### src/rtl/fetch_queue_if.sv
// Instruction-memory request/response bus between fetch_queue (master) and imem (slave).
// One request outstanding at a time; req/addr held until ack.
interface fetch_queue_if;
  logic        imem_req;
  logic [31:0] imem_addr;
  logic        imem_ack;
  logic [31:0] imem_rdata;

  modport master (output imem_req, imem_addr, input imem_ack, imem_rdata);
  modport slave  (input imem_req, imem_addr, output imem_ack, imem_rdata);
endinterface

### src/rtl/fetch_queue.sv
// Instruction prefetch queue feeding IF/ID: owns fetch PC, one outstanding imem request, FIFO of {pc4, inst}.
// Optional FETCH_QUEUE_BYPASS_EN: an ack into an empty queue is presented on inst the same cycle.
module fetch_queue #(
  parameter int unsigned DEPTH    = 4,
  parameter logic [31:0] RESET_PC = 32'h0
) (
  input  logic                       clk,
  input  logic                       rst,
  input  logic                       redirect,
  input  logic [31:0]                redirect_pc,
  input  logic                       deq,
  fetch_queue_if.master              imem,
  output logic                       inst_valid,
  output logic [31:0]                inst,
  output logic [31:0]                inst_pc4,
  output logic [$clog2(DEPTH):0]     count
);

  localparam int unsigned PW = $clog2(DEPTH);
  localparam int unsigned CW = PW + 1;

  typedef enum logic [1:0] {IDLE, WAIT, DRAIN} state_t;

  state_t         state_q, state_d;
  logic [31:0]    fpc_q, fpc_d, target_q, target_d, fpc_inc;
  logic [PW-1:0]  rptr_q, wptr_q;
  logic [CW-1:0]  count_q;
  logic [31:0]    inst_mem [DEPTH];
  logic [31:0]    pc4_mem  [DEPTH];
  logic           fifo_valid, ack_hit, accept, wr_en, rd_en;

  assign fpc_inc    = fpc_q + 32'd4;
  assign fifo_valid = (count_q != '0);
  assign count      = count_q;

  always_comb begin
    imem.imem_req  = 1'b0;
    imem.imem_addr = fpc_q;
    state_d        = state_q;
    fpc_d          = fpc_q;
    target_d       = target_q;

    // Request is gated by rst so imem_req reads 0 while reset is held.
    unique case (state_q)
      IDLE:        imem.imem_req = rst && (count_q < CW'(DEPTH));
      WAIT, DRAIN: imem.imem_req = 1'b1;
      default:     imem.imem_req = 1'b0;
    endcase

    ack_hit = imem.imem_ack && imem.imem_req;
    accept  = ack_hit && (state_q != DRAIN) && !redirect;

    if (redirect) begin
      // A request the memory already holds must finish; park the target until its ack.
      if (state_q == DRAIN) begin
        if (ack_hit) begin
          fpc_d   = redirect_pc;
          state_d = IDLE;
        end else begin
          target_d = redirect_pc;
        end
      end else if (imem.imem_req && !imem.imem_ack) begin
        target_d = redirect_pc;
        state_d  = DRAIN;
      end else begin
        fpc_d   = redirect_pc;
        state_d = IDLE;
      end
    end else begin
      unique case (state_q)
        IDLE: begin
          if (imem.imem_req) begin
            if (imem.imem_ack) fpc_d = fpc_inc;
            else               state_d = WAIT;
          end
        end
        WAIT: begin
          if (imem.imem_ack) begin
            fpc_d   = fpc_inc;
            state_d = IDLE;
          end
        end
        DRAIN: begin
          if (imem.imem_ack) begin
            fpc_d   = target_q;
            state_d = IDLE;
          end
        end
        default: state_d = IDLE;
      endcase
    end
  end

`ifdef FETCH_QUEUE_BYPASS_EN
  logic bypass;
  assign bypass = accept && !fifo_valid;
  assign wr_en  = accept && !(bypass && deq);
`else
  assign wr_en  = accept;
`endif
  assign rd_en = deq && !redirect && fifo_valid;

  always_comb begin
    inst_valid = 1'b0;
    inst       = '0;
    inst_pc4   = '0;
    if (fifo_valid) begin
      inst_valid = 1'b1;
      inst       = inst_mem[rptr_q];
      inst_pc4   = pc4_mem[rptr_q];
    end
`ifdef FETCH_QUEUE_BYPASS_EN
    else if (bypass) begin
      inst_valid = 1'b1;
      inst       = imem.imem_rdata;
      inst_pc4   = fpc_inc;
    end
`endif
  end

  always_ff @(posedge clk or negedge rst) begin
    if (!rst) begin
      state_q  <= IDLE;
      fpc_q    <= RESET_PC;
      target_q <= RESET_PC;
      rptr_q   <= '0;
      wptr_q   <= '0;
      count_q  <= '0;
    end else begin
      state_q  <= state_d;
      fpc_q    <= fpc_d;
      target_q <= target_d;
      if (redirect) begin
        rptr_q  <= '0;
        wptr_q  <= '0;
        count_q <= '0;
      end else begin
        if (wr_en) wptr_q <= wptr_q + PW'(1);
        if (rd_en) rptr_q <= rptr_q + PW'(1);
        unique case ({wr_en, rd_en})
          2'b10:   count_q <= count_q + CW'(1);
          2'b01:   count_q <= count_q - CW'(1);
          default: count_q <= count_q;
        endcase
      end
    end
  end

  always_ff @(posedge clk) begin
    if (wr_en) begin
      inst_mem[wptr_q] <= imem.imem_rdata;
      pc4_mem[wptr_q]  <= fpc_inc;
    end
  end

endmodule

### src/flat_wrapper.sv
// flat-port wrapper written by rule: the top's interface ports become plain ports
module fetch_queue_flat 
#(
  parameter int unsigned DEPTH    = 4,
  parameter logic [31:0] RESET_PC = 32'h0
)
  (clk, rst, redirect, redirect_pc, deq, inst_valid, inst, inst_pc4, count, imem_imem_req, imem_imem_addr, imem_imem_ack, imem_imem_rdata);
  fetch_queue_if imem_i ();
  input  logic clk;
  input  logic rst;
  input  logic redirect;
  input  logic [31:0] redirect_pc;
  input  logic deq;
  output logic inst_valid;
  output logic [31:0] inst;
  output logic [31:0] inst_pc4;
  output logic [$clog2(DEPTH):0] count;
  output wire logic [$bits(imem_i.imem_req)-1:0] imem_imem_req;
  output wire logic [$bits(imem_i.imem_addr)-1:0] imem_imem_addr;
  input wire logic [$bits(imem_i.imem_ack)-1:0] imem_imem_ack;
  input wire logic [$bits(imem_i.imem_rdata)-1:0] imem_imem_rdata;
  assign imem_imem_req = imem_i.imem_req;
  assign imem_imem_addr = imem_i.imem_addr;
  assign imem_i.imem_ack = imem_imem_ack;
  assign imem_i.imem_rdata = imem_imem_rdata;
  fetch_queue #(.DEPTH(DEPTH), .RESET_PC(RESET_PC)) u_core (.clk(clk), .rst(rst), .redirect(redirect), .redirect_pc(redirect_pc), .deq(deq), .imem(imem_i), .inst_valid(inst_valid), .inst(inst), .inst_pc4(inst_pc4), .count(count));
endmodule
### config.mk
export PLATFORM = ihp-sg13g2
export DESIGN_NAME = fetch_queue_flat
export DESIGN_NICKNAME = d
export VERILOG_FILES = /design/src/rtl/fetch_queue_if.sv /design/src/rtl/fetch_queue.sv /design/src/flat_wrapper.sv
export SDC_FILE = /design/constraint.sdc
export NUM_CORES = 1
export LEC_CHECK = 0
export ABC_AREA = 0
export ABC_CLOCK_PERIOD_IN_PS = 4500
export BUFFER_PORTS_ARGS = -buffer_cell sg13g2_buf_4
export CAP_MARGIN = 20
export CORE_AREA = 22 22 263 266
export CTS_CLUSTER_DIAMETER = 60
export DETAILED_ROUTE_END_ITERATION = 12
export DIE_AREA = 0 0 285 288
export PLACE_DENSITY_LB_ADDON = 0.05
export SYNTH_ARGS = -nofsm -noshare
export SYNTH_HDL_FRONTEND = slang
export SYNTH_SLANG_ARGS = --single-unit
### constraint.sdc
create_clock -name clk -period 4.5 [get_ports clk]
set_clock_uncertainty 0.2 [all_clocks]
set_input_delay 0.225 -clock clk [delete_from_list [all_inputs] [get_ports clk]]
set_output_delay 0.225 -clock clk [all_outputs]
set_load 0.02 [all_outputs]
* Word level (Yosys, flattened, before mapping) *
Memories as Yosys holds them, arrays and structs flattened.
Cells that the tools add are included.

storage, ports and cells
  ROM bits = 0
  flip-flop bits (word level) = 73
  output and inout bits = 101
  memory bits (writable) = 256
  logic and storage cells = 77
  memories kept = 2
  bits in latches = 0

cells by class
  order comparisons = 1
  mux-type cells = 31
  equal/unequal tests = 12
  bitwise gates (word level) = 0
  multiply operators = 0
  reduce and logical (&&, ||, !) cells = 20
  $add $sub $neg = 5
  divide/modulo/power cells = 0
  shift-type cells = 0

memories
  memory           words  bits a word  rd ports  clocked after memory_dff  wr ports  RTL line           RTL
  u_core.inst_mem  4      32           1         0                         1         fetch_queue.sv:28  logic [31:0] inst_mem [DEPTH];
  u_core.pc4_mem   4      32           1         0                         1         fetch_queue.sv:29  logic [31:0] pc4_mem [DEPTH];

operators with widths
  cell                     count
  $mux W32                 12
  $pmux W32 S3             1
  $add A32 B3 Y32 const B  1
  $mux W2                  11
  $ne A3 B3 Y1 const B     3
  $logic_and A1 B1 Y1      7
  $ne A3 B2 Y1 const B     2
  $pmux W3 S2              1
  $reduce_bool A2 Y1       3
  $reduce_bool A3 Y1       2
  $reduce_and A5 Y1        1
  $add A2 B1 Y2 const B    2
  $eq A2 B1 Y1 const B     2
  $eq A2 B2 Y1 const B     2
  $ne A2 B2 Y1 const B     2
  $pmux W2 S2              1
  $reduce_and A4 Y1        1
  $reduce_bool A4 Y1       1
  $add A3 B1 Y3 const B    1
  $lt A3 B3 Y1 const B     1
  $mux W1                  3
  $mux W3                  1
  $ne A3 B1 Y1 const B     1
  $reduce_and A3 Y1        1
  5 further kinds          6

* Logic depth before layout (Yosys ltp) *
Gate-level depths: netlist of the first run.

  depth in word-level cells = 9
  gate-level depth with buffers = 9
  mapped depth without buffers = 5

* Worst setup path after synthesis of the first run *
No wires, ideal clock.

  path type = register to register
  start point = register u_core.count_q[2], in the netlist u_core.count[2]
  end point = register u_core.fpc_q[11], in the netlist u_core.imem.imem_addr[11]
  arrival time = 1316 ps
  buffers on the path = 3
  setup time = 130 ps
  required time = 4170 ps
  stages on the path, launching flop included = 8
  period minus slack after synthesis = 1645 ps
  setup slack = 2855 ps
  cell sequence = dfrbpq_1 > nand2b_1 > a21oi_1 > mux2_1 > buf_2 > buf_2 > buf_2 > o21ai_1

on the way
  word-level cells in the longest chain between the ends = 6
  elaborated cells on any way between the ends = 9
  classes of those cells = 1 x order compare; 3 x eq/ne; 1 x mux; 4 x reduce/logical

RTL lines
  what                                           RTL line                              RTL
  from (decl)                                    fetch_queue.sv:27                     logic [CW-1:0] count_q;
  from (signal assigned)                         fetch_queue.sv:141                    2'b10: count_q <= count_q + CW'(1);
  from (signal assigned)                         fetch_queue.sv:142                    2'b01: count_q <= count_q - CW'(1);
  from (signal assigned)                         fetch_queue.sv:143                    default: count_q <= count_q;
  $lt A3 B3 Y1 *                                 fetch_queue.sv:45                     IDLE: imem.imem_req = rst && (count_q < CW'(DEPTH));
  $logic_and A1 B1 Y1 *                          fetch_queue.sv:45
  $pmux W1 S2 *                                  fetch_queue.sv:44                     unique case (state_q)
  via imem_imem_req                              flat_wrapper.sv:18                    output wire logic [$bits(imem_i.imem_req)-1:0] imem_imem_req;
  $logic_and A1 B1 Y1, on equally long branches  fetch_queue.sv:62, fetch_queue.sv:50
  $ne A3 B2 Y1 (no source line)                  --
  $reduce_and A5 Y1 (no source line) *           --
  to (signal assigned)                           fetch_queue.sv:131                    fpc_q <= fpc_d;
  to (decl)                                      fetch_queue.sv:25                     logic [31:0] fpc_q, fpc_d, target_q, target_d, fpc_inc;

Mark *: on every way through the listed nets, which the timed path passes. The rest lies on a longest branch.
A chain may end at the register's enable or synchronous reset.

* Final worst setup path of the first run *
  start point = input port rst
  end point = register u_core.fpc_q[24], in the netlist u_core.imem.imem_addr[24]

on the way
  word-level cells in the longest chain between the ends = 5
  elaborated cells on any way between the ends = 8
  classes of those cells = 3 x eq/ne; 1 x mux; 4 x reduce/logical

RTL lines
  what                                           RTL line                              RTL
  from (decl)                                    flat_wrapper.sv:10                    input logic rst;
  $logic_and A1 B1 Y1 *                          fetch_queue.sv:45
  $pmux W1 S2 *                                  fetch_queue.sv:44
  $logic_and A1 B1 Y1, on equally long branches  fetch_queue.sv:62, fetch_queue.sv:50
  $ne A3 B2 Y1 (no source line)                  --
  $reduce_and A5 Y1 (no source line) *           --

Every way passes the cells marked *; elsewhere a longest branch is shown, timed or not.

==> results of run 1 <==
## worst max-delay path by stage
| stage | startpoint | to | slack, ns | cells after the start |
|---|---|---|---|---|
| 6_report | rst | u_core.imem.imem_addr[24] | 2.04 | 12 |
| 5_1_grt | u_core.count[1] | inst[2] | 1.89 | 8 |
| 4_1_cts | u_core.count[1] | inst[2] | 2.05 | 8 |
| 3_5_place_dp | rst | u_core.imem.imem_addr[24] | 2.14 | 11 |
| 3_3_place_gp | u_core.imem.imem_addr[11] | u_core.pc4_mem[1][24] | 2.15 | 7 |
| 2_1_floorplan | u_core.count[2] | u_core.imem.imem_addr[11] | 2.85 | 7 |
## flip-flops by register name (all words and copies together) (netlist names)
signal	flops
u_core.inst_mem	128
u_core.pc4_mem	128
u_core.imem.imem_addr	32
u_core.target_q	32
u_core.count	3
u_core.rptr_q	2
u_core.state_q	2
u_core.wptr_q	2
## cell usage after synthesis (all sizes together)
cell,count,area (µm²)
a21oi,29,269
a21o,19,241
nor4,11,152
a221oi,15,218
tiehi,1,7.26
nand2,150,1090
or3,3,38.1
o21ai,163,1480
nor2b,19,172
nand4,24,261
nor3,14,134
and2,73,662
nand2b,4,36.3
buf,125,996
nor2,32,232
a22oi,15,163
and3,7,88.9
dfrbpq,329,16100
or4,3,43.5
xor2,11,160
nand3,19,172
xnor2,20,290
mux2,172,3120
and4,3,43.5
or2,3,27.2
mux4,64,2440
inv,16,87.1
## kinds of logic (layout without fill, tap and decap cells)
group                     Yosys count  in the layout  share of synthesized area [%]
buffers and inverters             141            470                           3.77
other                               1            256                         0.0252
muxes                             236            236                           19.3
DFF                               329            329                           56.1
and+or+nand+nor                   365            365                           11.0
AOI/OAI and AO/OA                 241            241                           8.24
xor gates and xnor gates           31             31                           1.57
## area by class of cell
class                           count  area [µm²]  area share [%]
Tie cell                          256        1860            5.06
Sequential cell                   329       16100            43.9
Timing Repair Buffer              384        4610            12.6
Multi-Input combinational cell    873       11500            31.4
Clock buffer                       59        2440            6.64
Inverter                           16        87.1           0.237
Clock inverter                     11        70.8           0.193
## metal layers
metal   routed length (µm)  vias to the layer above  track usage, %
Metal5                  84                        -               0
Metal4                1380                        4           0.260
Metal3               25600                      174            14.5
Metal2               30400                     5301            22.5
Metal1                   -                     6025               -
## per-stage QoR
| stage | power (mW) | instance area (µm²) | instances | hold slack (ns) |
|---|---|---|---|---|
| after floorplan | 5.73 | 30600 | 1599 | 0.0622 |
| after global placement | 6.12 | 33100 | 1792 | 0.0707 |
| after detailed placement | 6.15 | 33100 | 1792 | 0.0769 |
| after CTS | 8.81 | 36700 | 1928 | 0.000441 |
| after global routing | 9.06 | 36700 | 1928 | 0.0116 |
| final | 8.77 | 36700 | 1928 | 0.0206 |
## cell usage in the layout, fill, tap and decap left out, types with 3 or more instances in the layout
| cell | n |
|---|---|
| buf_16 | 48 |
| nand3_1 | 19 |
| dlygate4sd3_1 | 66 |
| o21ai_1 | 163 |
| and2_1 | 73 |
| or4_1 | 3 |
| tiehi | 256 |
| nor3_1 | 13 |
| nor4_2 | 3 |
| nor2b_1 | 19 |
| xor2_1 | 11 |
| buf_8 | 11 |
| buf_4 | 169 |
| a221oi_1 | 15 |
| inv_1 | 23 |
| nand2_1 | 149 |
| a21oi_1 | 28 |
| inv_2 | 3 |
| dfrbpq_1 | 329 |
| a22oi_1 | 15 |
| and4_1 | 3 |
| nand4_1 | 24 |
| mux2_1 | 172 |
| a21o_1 | 19 |
| or3_1 | 3 |
| xnor2_1 | 20 |
| or2_1 | 3 |
| nor4_1 | 8 |
| and3_1 | 7 |
| nor2_1 | 32 |
| buf_1 | 149 |
| nand2b_1 | 4 |
| mux4_1 | 64 |
## what timing repair did
action / 4_1_cts / 5_1_grt
hold buffers: 66 / 0
setup buffers: 0 / 0
hold endpoints to repair: 184 / 0
## worst register-to-register path, stage by stage, from the launching register on
cell and delay (ns):
dfrbpq_1 0.30, nand4_1 0.45, nor4_2 0.32, buf_1 0.24, buf_1 0.20, nand4_1 0.20
xor2_1 0.27, o21ai_1 0.10
## power by group through the flow
stage | Sequential, mW | Combinational, mW | Clock, mW
4_1_cts | 5.02 | 1.14 | 2.64
3_5_place_dp | 5.05 | 1.10 | 0
5_1_grt | 5.07 | 1.24 | 2.75
2_1_floorplan | 4.98 | 0.748 | 0
3_3_place_gp | 5.04 | 1.08 | 0
6_report | 5.02 | 1.13 | 2.62
==> metrics.md, run 1 <==
| Metric | Value |
|---|---|
| Outcome | completed |
| Pin count of the biggest net entering global routing | 9 |
| Avg Inst Size Synth | 21.4 µm² |
| Routed Antenna Nets | 0 |
| R2R depth | 7 |
| # DRC | 0 |
| Fraction of layout cells with a size suffix above 1 | 12.3% |
| WP data required | 4.51 ns |
| Syn Inst Count | 1344 |
| Post-synth cell types | 34 |
| Combinational share of power | 12.9% |
| Unrepaired setup endpoints after global routing | no |
| Cell internal pwr | 7.12 mW |
| Worst path top cell family by delay | buffers and inverters |
| Final min period | 2.46 ns |
| Final Hold Viols | 0 |
| Final Setup Violations | 0 |
| I/O pins | 170 |
| Area grow syn2layout | 27.7% |
| Syn. warnings | 1 |
| Placer Congestion | 0.519 |
| Switching pwr | 1.65 mW |
| Post-route setup TNS | 0 ns |
| ANT cells | 0 |
| Maximum clock frequency | 406 MHz |
| CP peak stage delay | 0.35 ns |
| PD cells | 239 mW/mm² |
| Post-CTS sizing | 0 |
| Worst r2r src | u_core.imem.imem_addr[11] |
| Worst vdd ir | 2980 µV |
| Fin crit share | 54.7% |
| Worst Path Arrival | 2.47 ns |
| Drt first-iter violations | 499 |
| Avg Vias per Cell | 5.97 |
| Clock group share of total power | 29.9% |
| CP max FO | 8 |
| Crit-path cells | dlygate4sd3_1, buf_4, nand2b_1, a21oi_1, mux2_1, buf_1, buf_1, buf_1, buf_1, buf_1, a21o_1, a21o_1 |
| Clock root buffer master | buf_8 |
| Tapcell Cnt | 0 |
| CP dominant cell by count | buf_1 |
| Register area share after synthesis | 56.1% |
| Post-place setup slack | 2.14 ns |
| Initial antenna violation count | 0 |
| Clock Sinks | 329 |
| Total number of vias | 11500 |
| MaxCap Viol Count | 0 |
| Synthesized area | 0.0287 mm² |
| TritonCTS clock tree | built |
| DP HPWL | 44.5 mm |
| Max-fanout violation count | 0 |
| H-tree levels | 3 |
| First-pass GRT wire length | 88.7 mm |
| Buf+Inv Stages, Crit Path | 7 |
| Flop pwr share | 57.3% |
| Crit Path Class | input port to flop |
| CP Launch Type | input port |
| Fin nets | 1982 |
| Die X | 285 µm |
| DRT Pass-1 Iters | 4 |
| Fin worst setup slack | 2.04 ns |
| Lkg Pwr | 1610 nW |
| Gr usage total | 9.13% |
| Grt ovf | 0 |
| CP max stage cell | dlygate4sd3_1 |
| Die height | 288 µm |
| CTS Buf Count | 53 |
| Worst Tran Pin Value | 0.549 ns |
| Deepest clock path buffer count | 3 |
| Hold Startpoint | imem_imem_ack |
| FILL cells | 2784 |
| Routed wire length | 57.5 mm |
| Vias in the first global route | 12200 |
| Switching share of power | 18.8% |
| Hold Crit Class | input port to flop |
| Core area | 0.0582 mm² |
| I/O Buffers | 169 |
| Die area | 0.0821 mm² |
| WHS Path Cells | 3 |
| Skew-Pair Late Insertion Delay | 0.32 ns |
| WHS Endpoint | u_core.pc4_mem[3][22] |
| # rows | 64 |
| R2R Path End | u_core.pc4_mem[2][24] |
| Slew margin rel. | 78.1% |
| DR WL/cell | 29.8 µm |
| Post-synthesis register bit count | 329 |
| Crit end category | flop |
| Max-slew violations | 0 |
| CTS clk-pin slew, worst paths | 0.03 ns |
| Final Util | 63.1% |
| R2R Setup Slk | 2.11 ns |
| Starting density of the core | 49.4% |
Power figures use the tool's default switching activity.
==> inputs of run 2 (changes only) <==
--- a/config.mk
+++ b/config.mk
@@ -5,8 +5,8 @@
 export SDC_FILE = /design/constraint.sdc
 export NUM_CORES = 1
 export LEC_CHECK = 0
-export ABC_AREA = 0
-export ABC_CLOCK_PERIOD_IN_PS = 4500
+export ABC_AREA = 1
+export ABC_CLOCK_PERIOD_IN_PS = 2000
 export BUFFER_PORTS_ARGS = -buffer_cell sg13g2_buf_4
 export CAP_MARGIN = 20
 export CORE_AREA = 22 22 263 266
==> constraint.sdc (replaced) <==
create_clock -name clk -period 2 [get_ports clk]
set_clock_uncertainty 0.2 [all_clocks]
set_input_delay 0.1 -clock clk [delete_from_list [all_inputs] [get_ports clk]]
set_output_delay 0.1 -clock clk [all_outputs]
set_load 0.02 [all_outputs]
==> run 2 against run 1 <==
Net effect: the run now ends with negative setup slack unresolved; die area unchanged; total power increased to 3.3 times the previous value; wire length grew 6.5%; clock-buffer cell count decreased by 1; synthesized cell count up 34%; sequential cell count stayed put; sequential share of layout area decreased by 2.2 points; clock power rose by 130%; critical endpoint is now u_core.pc4_mem[0][29]; largest cell class unchanged; largest power group unchanged; highest routed layer is now Metal4.
==> metrics.md, run 2 <==
| Metric | Value |
|---|---|
| Fin worst setup slack | -0.246 ns |
| # DRC | 0 |
| Die X | 285 µm |
| CP max FO | 5 |
| Final Hold Viols | 0 |
| Outcome | finished with violations |
| R2R depth | 15 |
| Max-fanout violation count | 0 |
| Routed Antenna Nets | 0 |
| Crit end category | flop |
| Tapcell Cnt | 0 |
| Yosys top cell area share | 56.2% |
| Crit-path cells | nand2_2, nor3_2, nand4_1, nor3_2, nand4_1, nor3_2, nand4_1, nor3_2, nand3_1, buf_4, nor2_2, nand3_1, nand2b_2, nand2_2, a21oi_1 |
| Lkg Pwr | 1510 nW |
| Area grow syn2layout | 35.0% |
| Crit. path cell count | 15 |
| Worst path top cell family by delay | simple AND/OR/NAND/NOR gates |
| Fin crit share | 112% |
| TritonCTS clock tree | built |
| Top post-synthesis cells by count | dfrbpq_1 (329), a21oi_1 (321), nor2_1 (195), inv_1 (177), o21ai_1 (171) |
| CP dominant cell by count | nor3_2 |
| Clock Sinks | 329 |
| PD cells | 747 mW/mm² |
| Worst Path Arrival | 2.24 ns |
| I/O pins | 170 |
| Most frequent cell after synthesis | dfrbpq_1 |
| Post-place setup slack | -0.215 ns |
| MaxCap Viol Count | 0 |
| Max-slew violations | 0 |
| Final Setup Violations | 60 |
| Post-synth cell types | 28 |
| Syn. warnings | 1 |
| Fraction of layout cells with a size suffix above 1 | 16.0% |
| DRT Pass-1 Iters | 5 |
| Final Cell Area | 0.0387 mm² |
| Gr usage total | 9.69% |
| Routed wire length on Metal3 | 26.2 mm |
| WHS Path Cells | 2 |
| Buf+Inv Stages, Crit Path | 1 |
| CP max stage cell | dfrbpq_2 |
| First-pass GRT wire length | 95.5 mm |
| Syn Inst Count | 1804 |
| Die area | 0.0821 mm² |
| Clock root buffer master | buf_8 |
| Core area | 0.0582 mm² |
| Pin count of the biggest net entering global routing | 9 |
| Slew margin rel. | 88.1% |
| Synthesized area | 0.0287 mm² |
| Vias in the first global route | 14300 |
| Routed wire length | 61.2 mm |
| Worst Tran Pin Value | 0.299 ns |
| Placed inst area | 0.0344 mm² |
| Failing checks | negative setup slack |
| Register area share after synthesis | 56.2% |
| # rows | 64 |
| CTS clk-pin slew, worst paths | 0.03 ns |
| DR WL/cell | 24.0 µm |
| Placer Congestion | 0.520 |
| Fin nets | 2594 |
| Most common cell after layout, fill and taps aside | dfrbpq_1 |
| CP peak stage delay | 0.19 ns |
| WP data required | 1.99 ns |
| Worst vdd ir | 18100 µV |
| Starting density of the core | 49.3% |
| Grt ovf | 0 |
| Top post-synthesis cells by area | dfrbpq_1 (56%), a21oi_1 (10%), o21ai_1 (5.4%), nor2_1 (4.9%), nand2_1 (3.7%) |
| Final min period | 2.25 ns |
| Skew-Pair Late Insertion Delay | 0.33 ns |
| Avg Inst Size Synth | 15.9 µm² |
| H-tree levels | 3 |
| Crit Path Class | flop to flop |
| ANT cells | 0 |
| Initial antenna violation count | 0 |
| Maximum clock frequency | 445 MHz |
| Metal4 Wirelength | 1.62 mm |
| DRT Metal2 WL | 33.4 mm |
| Area leader, netlist | dfrbpq_1 |
| Synth Flop Type | dfrbpq_1 |
| CP Launch Type | flop |
| Most frequent cells in the layout | dfrbpq_1 (325), a21oi_1 (287), tiehi (256) |
| Drt first-iter violations | 660 |
| Die height | 288 µm |
| Unrepaired setup endpoints after global routing | yes |
| CTS Buf Count | 55 |
| Avg Vias per Cell | 5.54 |
| DP HPWL | 47.0 mm |
| Post-synthesis register bit count | 329 |
| Total number of vias | 14100 |
| I/O Buffers | 169 |
| Hold Crit Class | flop to flop |
| Deepest clock path buffer count | 3 |
| Largest regs | u_core.inst_mem (128), u_core.pc4_mem (128) |
[run 2: cell types whose count changed after synthesis, moves of 15 or more]
cell,change
buf_1,+31
mux4_1,-64
a21oi_1,+293
a22oi_1,+15
buf_2,-23
nand4_1,-20
nand2b_1,+111
mux2_1,-135
nor2_1,+163
nor2b_1,-15
inv_1,+161
and2_1,-72
nand3_1,+72
a21o_1,-18
[run 2: path summary, 6_finish.rpt]
kind | from | end | slack, ns
setup / recovery | u_core.imem.imem_addr[3] | u_core.pc4_mem[0][29] | -0.25
hold / removal | u_core.pc4_mem[1][0] | u_core.pc4_mem[1][0] | 0.08
setup reg to reg | u_core.imem.imem_addr[3] | u_core.pc4_mem[0][29] | -0.25
hold reg to reg | u_core.pc4_mem[1][0] | u_core.pc4_mem[1][0] | 0.08
max in group asynchronous | rst | u_core.imem.imem_addr[21] | 0.64
min in group asynchronous | rst | u_core.imem.imem_addr[15] | 0.38
[run 2: report_power, final]
group	switching (mW)	total [mW]	internal [mW]
combinational	4.75	8.56	3.81
clock	2.05	5.93	3.88
sequential	1.12	14.4	13.3
[run 2: stage by stage]
step	instances	utilization [%]	total power [mW]	hold slack, ns	TNS (ns)
6_report	2547	66.5	28.9	0.0846	-8.65
5_1_grt	2547	66.5	30.4	0.0984	-19.26
4_1_cts	2544	66.0	28.9	0.0870	-7.20
3_5_place_dp	2368	59.1	22.7	0.0787	-7.56
3_3_place_gp	2368	59.1	22.5	0.0755	-4.29
2_1_floorplan	2059	-	18.9	-0.00299	-13.26
[run 2: layer usage]
layer   part of all wire (%)  GRT usage, %
Metal2                    55          24.3
Metal3                    43          15.0
Metal4                   2.7         0.364
Metal5                     0             0
[run 2: cell type report]
class | instances | area [µm²]
Fill cell | 2837 | 19500
Sequential cell | 329 | 16100
Multi-Input combinational cell | 1164 | 10800
Timing Repair Buffer | 542 | 6320
Clock buffer | 58 | 2410
Tie cell | 256 | 1860
Inverter | 177 | 998
Clock inverter | 21 | 142
[run 2: worst register-to-register path, stage by stage, from the launching register on]
cell      delay (ns)
dfrbpq_2        0.19
nand2_2         0.06
nor3_2          0.08
nand4_1         0.17
nor3_2          0.14
nand4_1         0.19
nor3_2          0.12
nand4_1         0.16
nor3_2          0.13
nand3_1         0.09
buf_4           0.10
nor2_2          0.09
nand3_1         0.14
nand2b_2        0.06
nand2_2         0.10
a21oi_1         0.09
[run 2: kinds of logic (layout without fill, tap and decap cells)]
family / count (synthesis) / after routing / share of synthesized area (%)
compound gates: 545 / 545 / 17.9
mux: 37 / 37 / 2.34
flops: 329 / 329 / 56.2
other cells: 1 / 256 / 0.0253
buf+inv: 310 / 798 / 6.86
xor+xnor: 8 / 8 / 0.405
simple gates: 574 / 574 / 16.3
[run 2: what timing repair did]
action,in CTS,in global routing
endpoints found under the hold margin,204,0
setup buffers,28,15
pin swaps,10,13
endpoints found under the setup margin,61,189
hold buffers,69,0
resized for setup,30,62
==> inputs of run 3 (changes only) <==
--- a/config.mk
+++ b/config.mk
@@ -14,6 +14,8 @@
 export DETAILED_ROUTE_END_ITERATION = 12
 export DIE_AREA = 0 0 285 288
 export PLACE_DENSITY_LB_ADDON = 0.05
+export SKIP_CTS_REPAIR_TIMING = 1
 export SYNTH_ARGS = -nofsm -noshare
 export SYNTH_HDL_FRONTEND = slang
 export SYNTH_SLANG_ARGS = --single-unit
+export TNS_END_PERCENT = 20
==> run 3 against run 2 <==
Net effect: the run still ends with negative setup slack unresolved; clock-buffer cell count grew 2; total power shrank 0.26%; non-clock buffer count is 22 lower; via count shrank 0.25%; first-iteration DRC count grew 4.1%; critical path type unchanged; clock power hardly changed.
==> metrics.md, run 3 (same netlist as run 2, synthesis figures left out) <==
| Metric | Value |
|---|---|
| R2R Path End | u_core.pc4_mem[0][28] |
| Outcome | finished with violations |
| Crit Path Class | flop to flop |
| WP data required | 1.99 ns |
| WHS Path Cells | 2 |
| CP dominant cell by count | nor3_2 |
| Hold Startpoint | u_core.inst_mem[1][10] |
| Final min period | 2.36 ns |
| Placer Congestion | 0.518 |
| DP HPWL | 47.3 mm |
| I/O Buffers | 169 |
| Post-place setup slack | -0.266 ns |
| Crit end category | flop |
| DR WL/cell | 24.5 µm |
| Most common cell after layout, fill and taps aside | dfrbpq_1 |
| Most frequent cells in the layout | dfrbpq_1 (326), a21oi_1 (293), tiehi (256) |
| Skew-Pair Late Insertion Delay | 0.33 ns |
| Slew margin rel. | 87.4% |
| CP Launch Type | flop |
| Die area | 0.0821 mm² |
| Core area | 0.0582 mm² |
| Max-fanout violation count | 0 |
| Gr usage total | 9.55% |
| Fin nets | 2571 |
| TritonCTS clock tree | built |
| Worst Tran Pin Value | 0.316 ns |
| CP max stage cell | nand4_1 |
| Max-slew violations | 0 |
| Tapcell Cnt | 0 |
| Fraction of layout cells with a size suffix above 1 | 14.8% |
| Die X | 285 µm |
| Lkg Pwr | 1510 nW |
| CTS Buf Count | 54 |
| Final Setup Violations | 65 |
| Worst vdd ir | 42600 µV |
| Crit-path cells | nand2_2, nor3_2, nand4_1, nor3_2, nand4_1, buf_2, nor3_2, nand4_1, nor3_2, nand3_1, nor2_2, buf_1, nand2_2, nand2_1, nand2_2, a21oi_2 |
| Routed Antenna Nets | 0 |
| First-pass GRT wire length | 94.1 mm |
| CP max FO | 5 |
| Pin count of the biggest net entering global routing | 9 |
| Deepest clock path buffer count | 3 |
| Fin worst setup slack | -0.359 ns |
| Starting density of the core | 49.3% |
| Vias in the first global route | 14200 |
| WHS Endpoint | u_core.inst_mem[1][10] |
| I/O pins | 170 |
| Final Hold Viols | 0 |
| Maximum clock frequency | 424 MHz |
| Hold Crit Class | flop to flop |
| H-tree levels | 3 |
| Die height | 288 µm |
| CP peak stage delay | 0.21 ns |
| Worst Path Arrival | 2.35 ns |
| # rows | 64 |
| Area grow syn2layout | 33.6% |
| R2R Setup Slk | -0.36 ns |
| Final Util | 65.8% |
| PD cells | 752 mW/mm² |
| R2R depth | 16 |
| Routed wire length | 61.7 mm |
| Initial antenna violation count | 0 |
| MaxCap Viol Count | 0 |
| Worst r2r src | u_core.imem.imem_addr[3] |
| # DRC | 0 |
| Drt first-iter violations | 687 |
| Total number of vias | 14100 |
| Largest regs | u_core.inst_mem (128), u_core.pc4_mem (128) |
| Fin crit share | 118% |
| Clock Sinks | 329 |
| DRT Pass-1 Iters | 4 |
| CTS clk-pin slew, worst paths | 0.03 ns |
| Unrepaired setup endpoints after global routing | yes |
| Grt ovf | 0 |
| Clock root buffer master | buf_8 |
| ANT cells | 0 |
| Failing checks | negative setup slack |
| Avg Vias per Cell | 5.58 |
## run 3: worst max-delay path by stage
| stage | startpoint | endpoint | slack, ns |
|---|---|---|---|
| CTS | u_core.imem.imem_addr[4] | u_core.pc4_mem[0][28] | -0.29 |
| global route | u_core.imem.imem_addr[3] | u_core.pc4_mem[0][28] | -0.58 |
| global placement | u_core.imem.imem_addr[4] | u_core.pc4_mem[0][27] | -0.22 |
| finish | u_core.imem.imem_addr[3] | u_core.pc4_mem[0][28] | -0.36 |
| detailed placement | u_core.imem.imem_addr[4] | u_core.pc4_mem[2][26] | -0.27 |
| floorplan | u_core.imem.imem_addr[2] | u_core.imem.imem_addr[29] | -0.41 |
## run 3: worst max-delay path, delay by kind of cell, from the launching register on
family,cells,cell delay (ns)
simple gates,13,1.55
compound gates,1,0.08
buf+inv,2,0.22
flops,1,0.18
## run 3: stage by stage
| stage | cells | power [mW] | hold slack, ns | cell area (µm²) | setup TNS [ns] |
|---|---|---|---|---|---|
| 2_1_floorplan | 2059 | 18.9 | -0.00299 | 30500 | -13.45 |
| 3_3_place_gp | 2372 | 22.5 | 0.0756 | 34300 | -6.58 |
| 3_5_place_dp | 2374 | 22.7 | 0.0791 | 34300 | -9.90 |
| 4_1_cts | 2449 | 28.7 | -0.262 | 36800 | -12.27 |
| 5_1_grt | 2521 | 30.2 | 0.0980 | 38300 | -27.74 |
| 6_report | 2521 | 28.8 | 0.0855 | 38300 | -13.77 |
## run 3: layer usage
layer	vias to the layer above	wire [µm]	global-route usage (%)
Metal1	7419	-	-
Metal2	6446	34000	23.8
Metal3	197	26300	15.1
Metal4	2	1400	0.270
Metal5	-	34	0
## run 3: area by class of cell
type                    instances  area [µm²]
inverters                     177         991
multi-input cells            1164       10800
tie cells                     256        1860
fillers                      2939       19900
flip-flops and latches        329       16100
repair buffers                520        5970
clock buffers                  60        2460
clock inverters                15        94.3
## run 3: power breakdown
part,internal [mW],switching (mW)
registers,13.3,1.12
clock network,3.93,2.03
logic,3.72,4.73
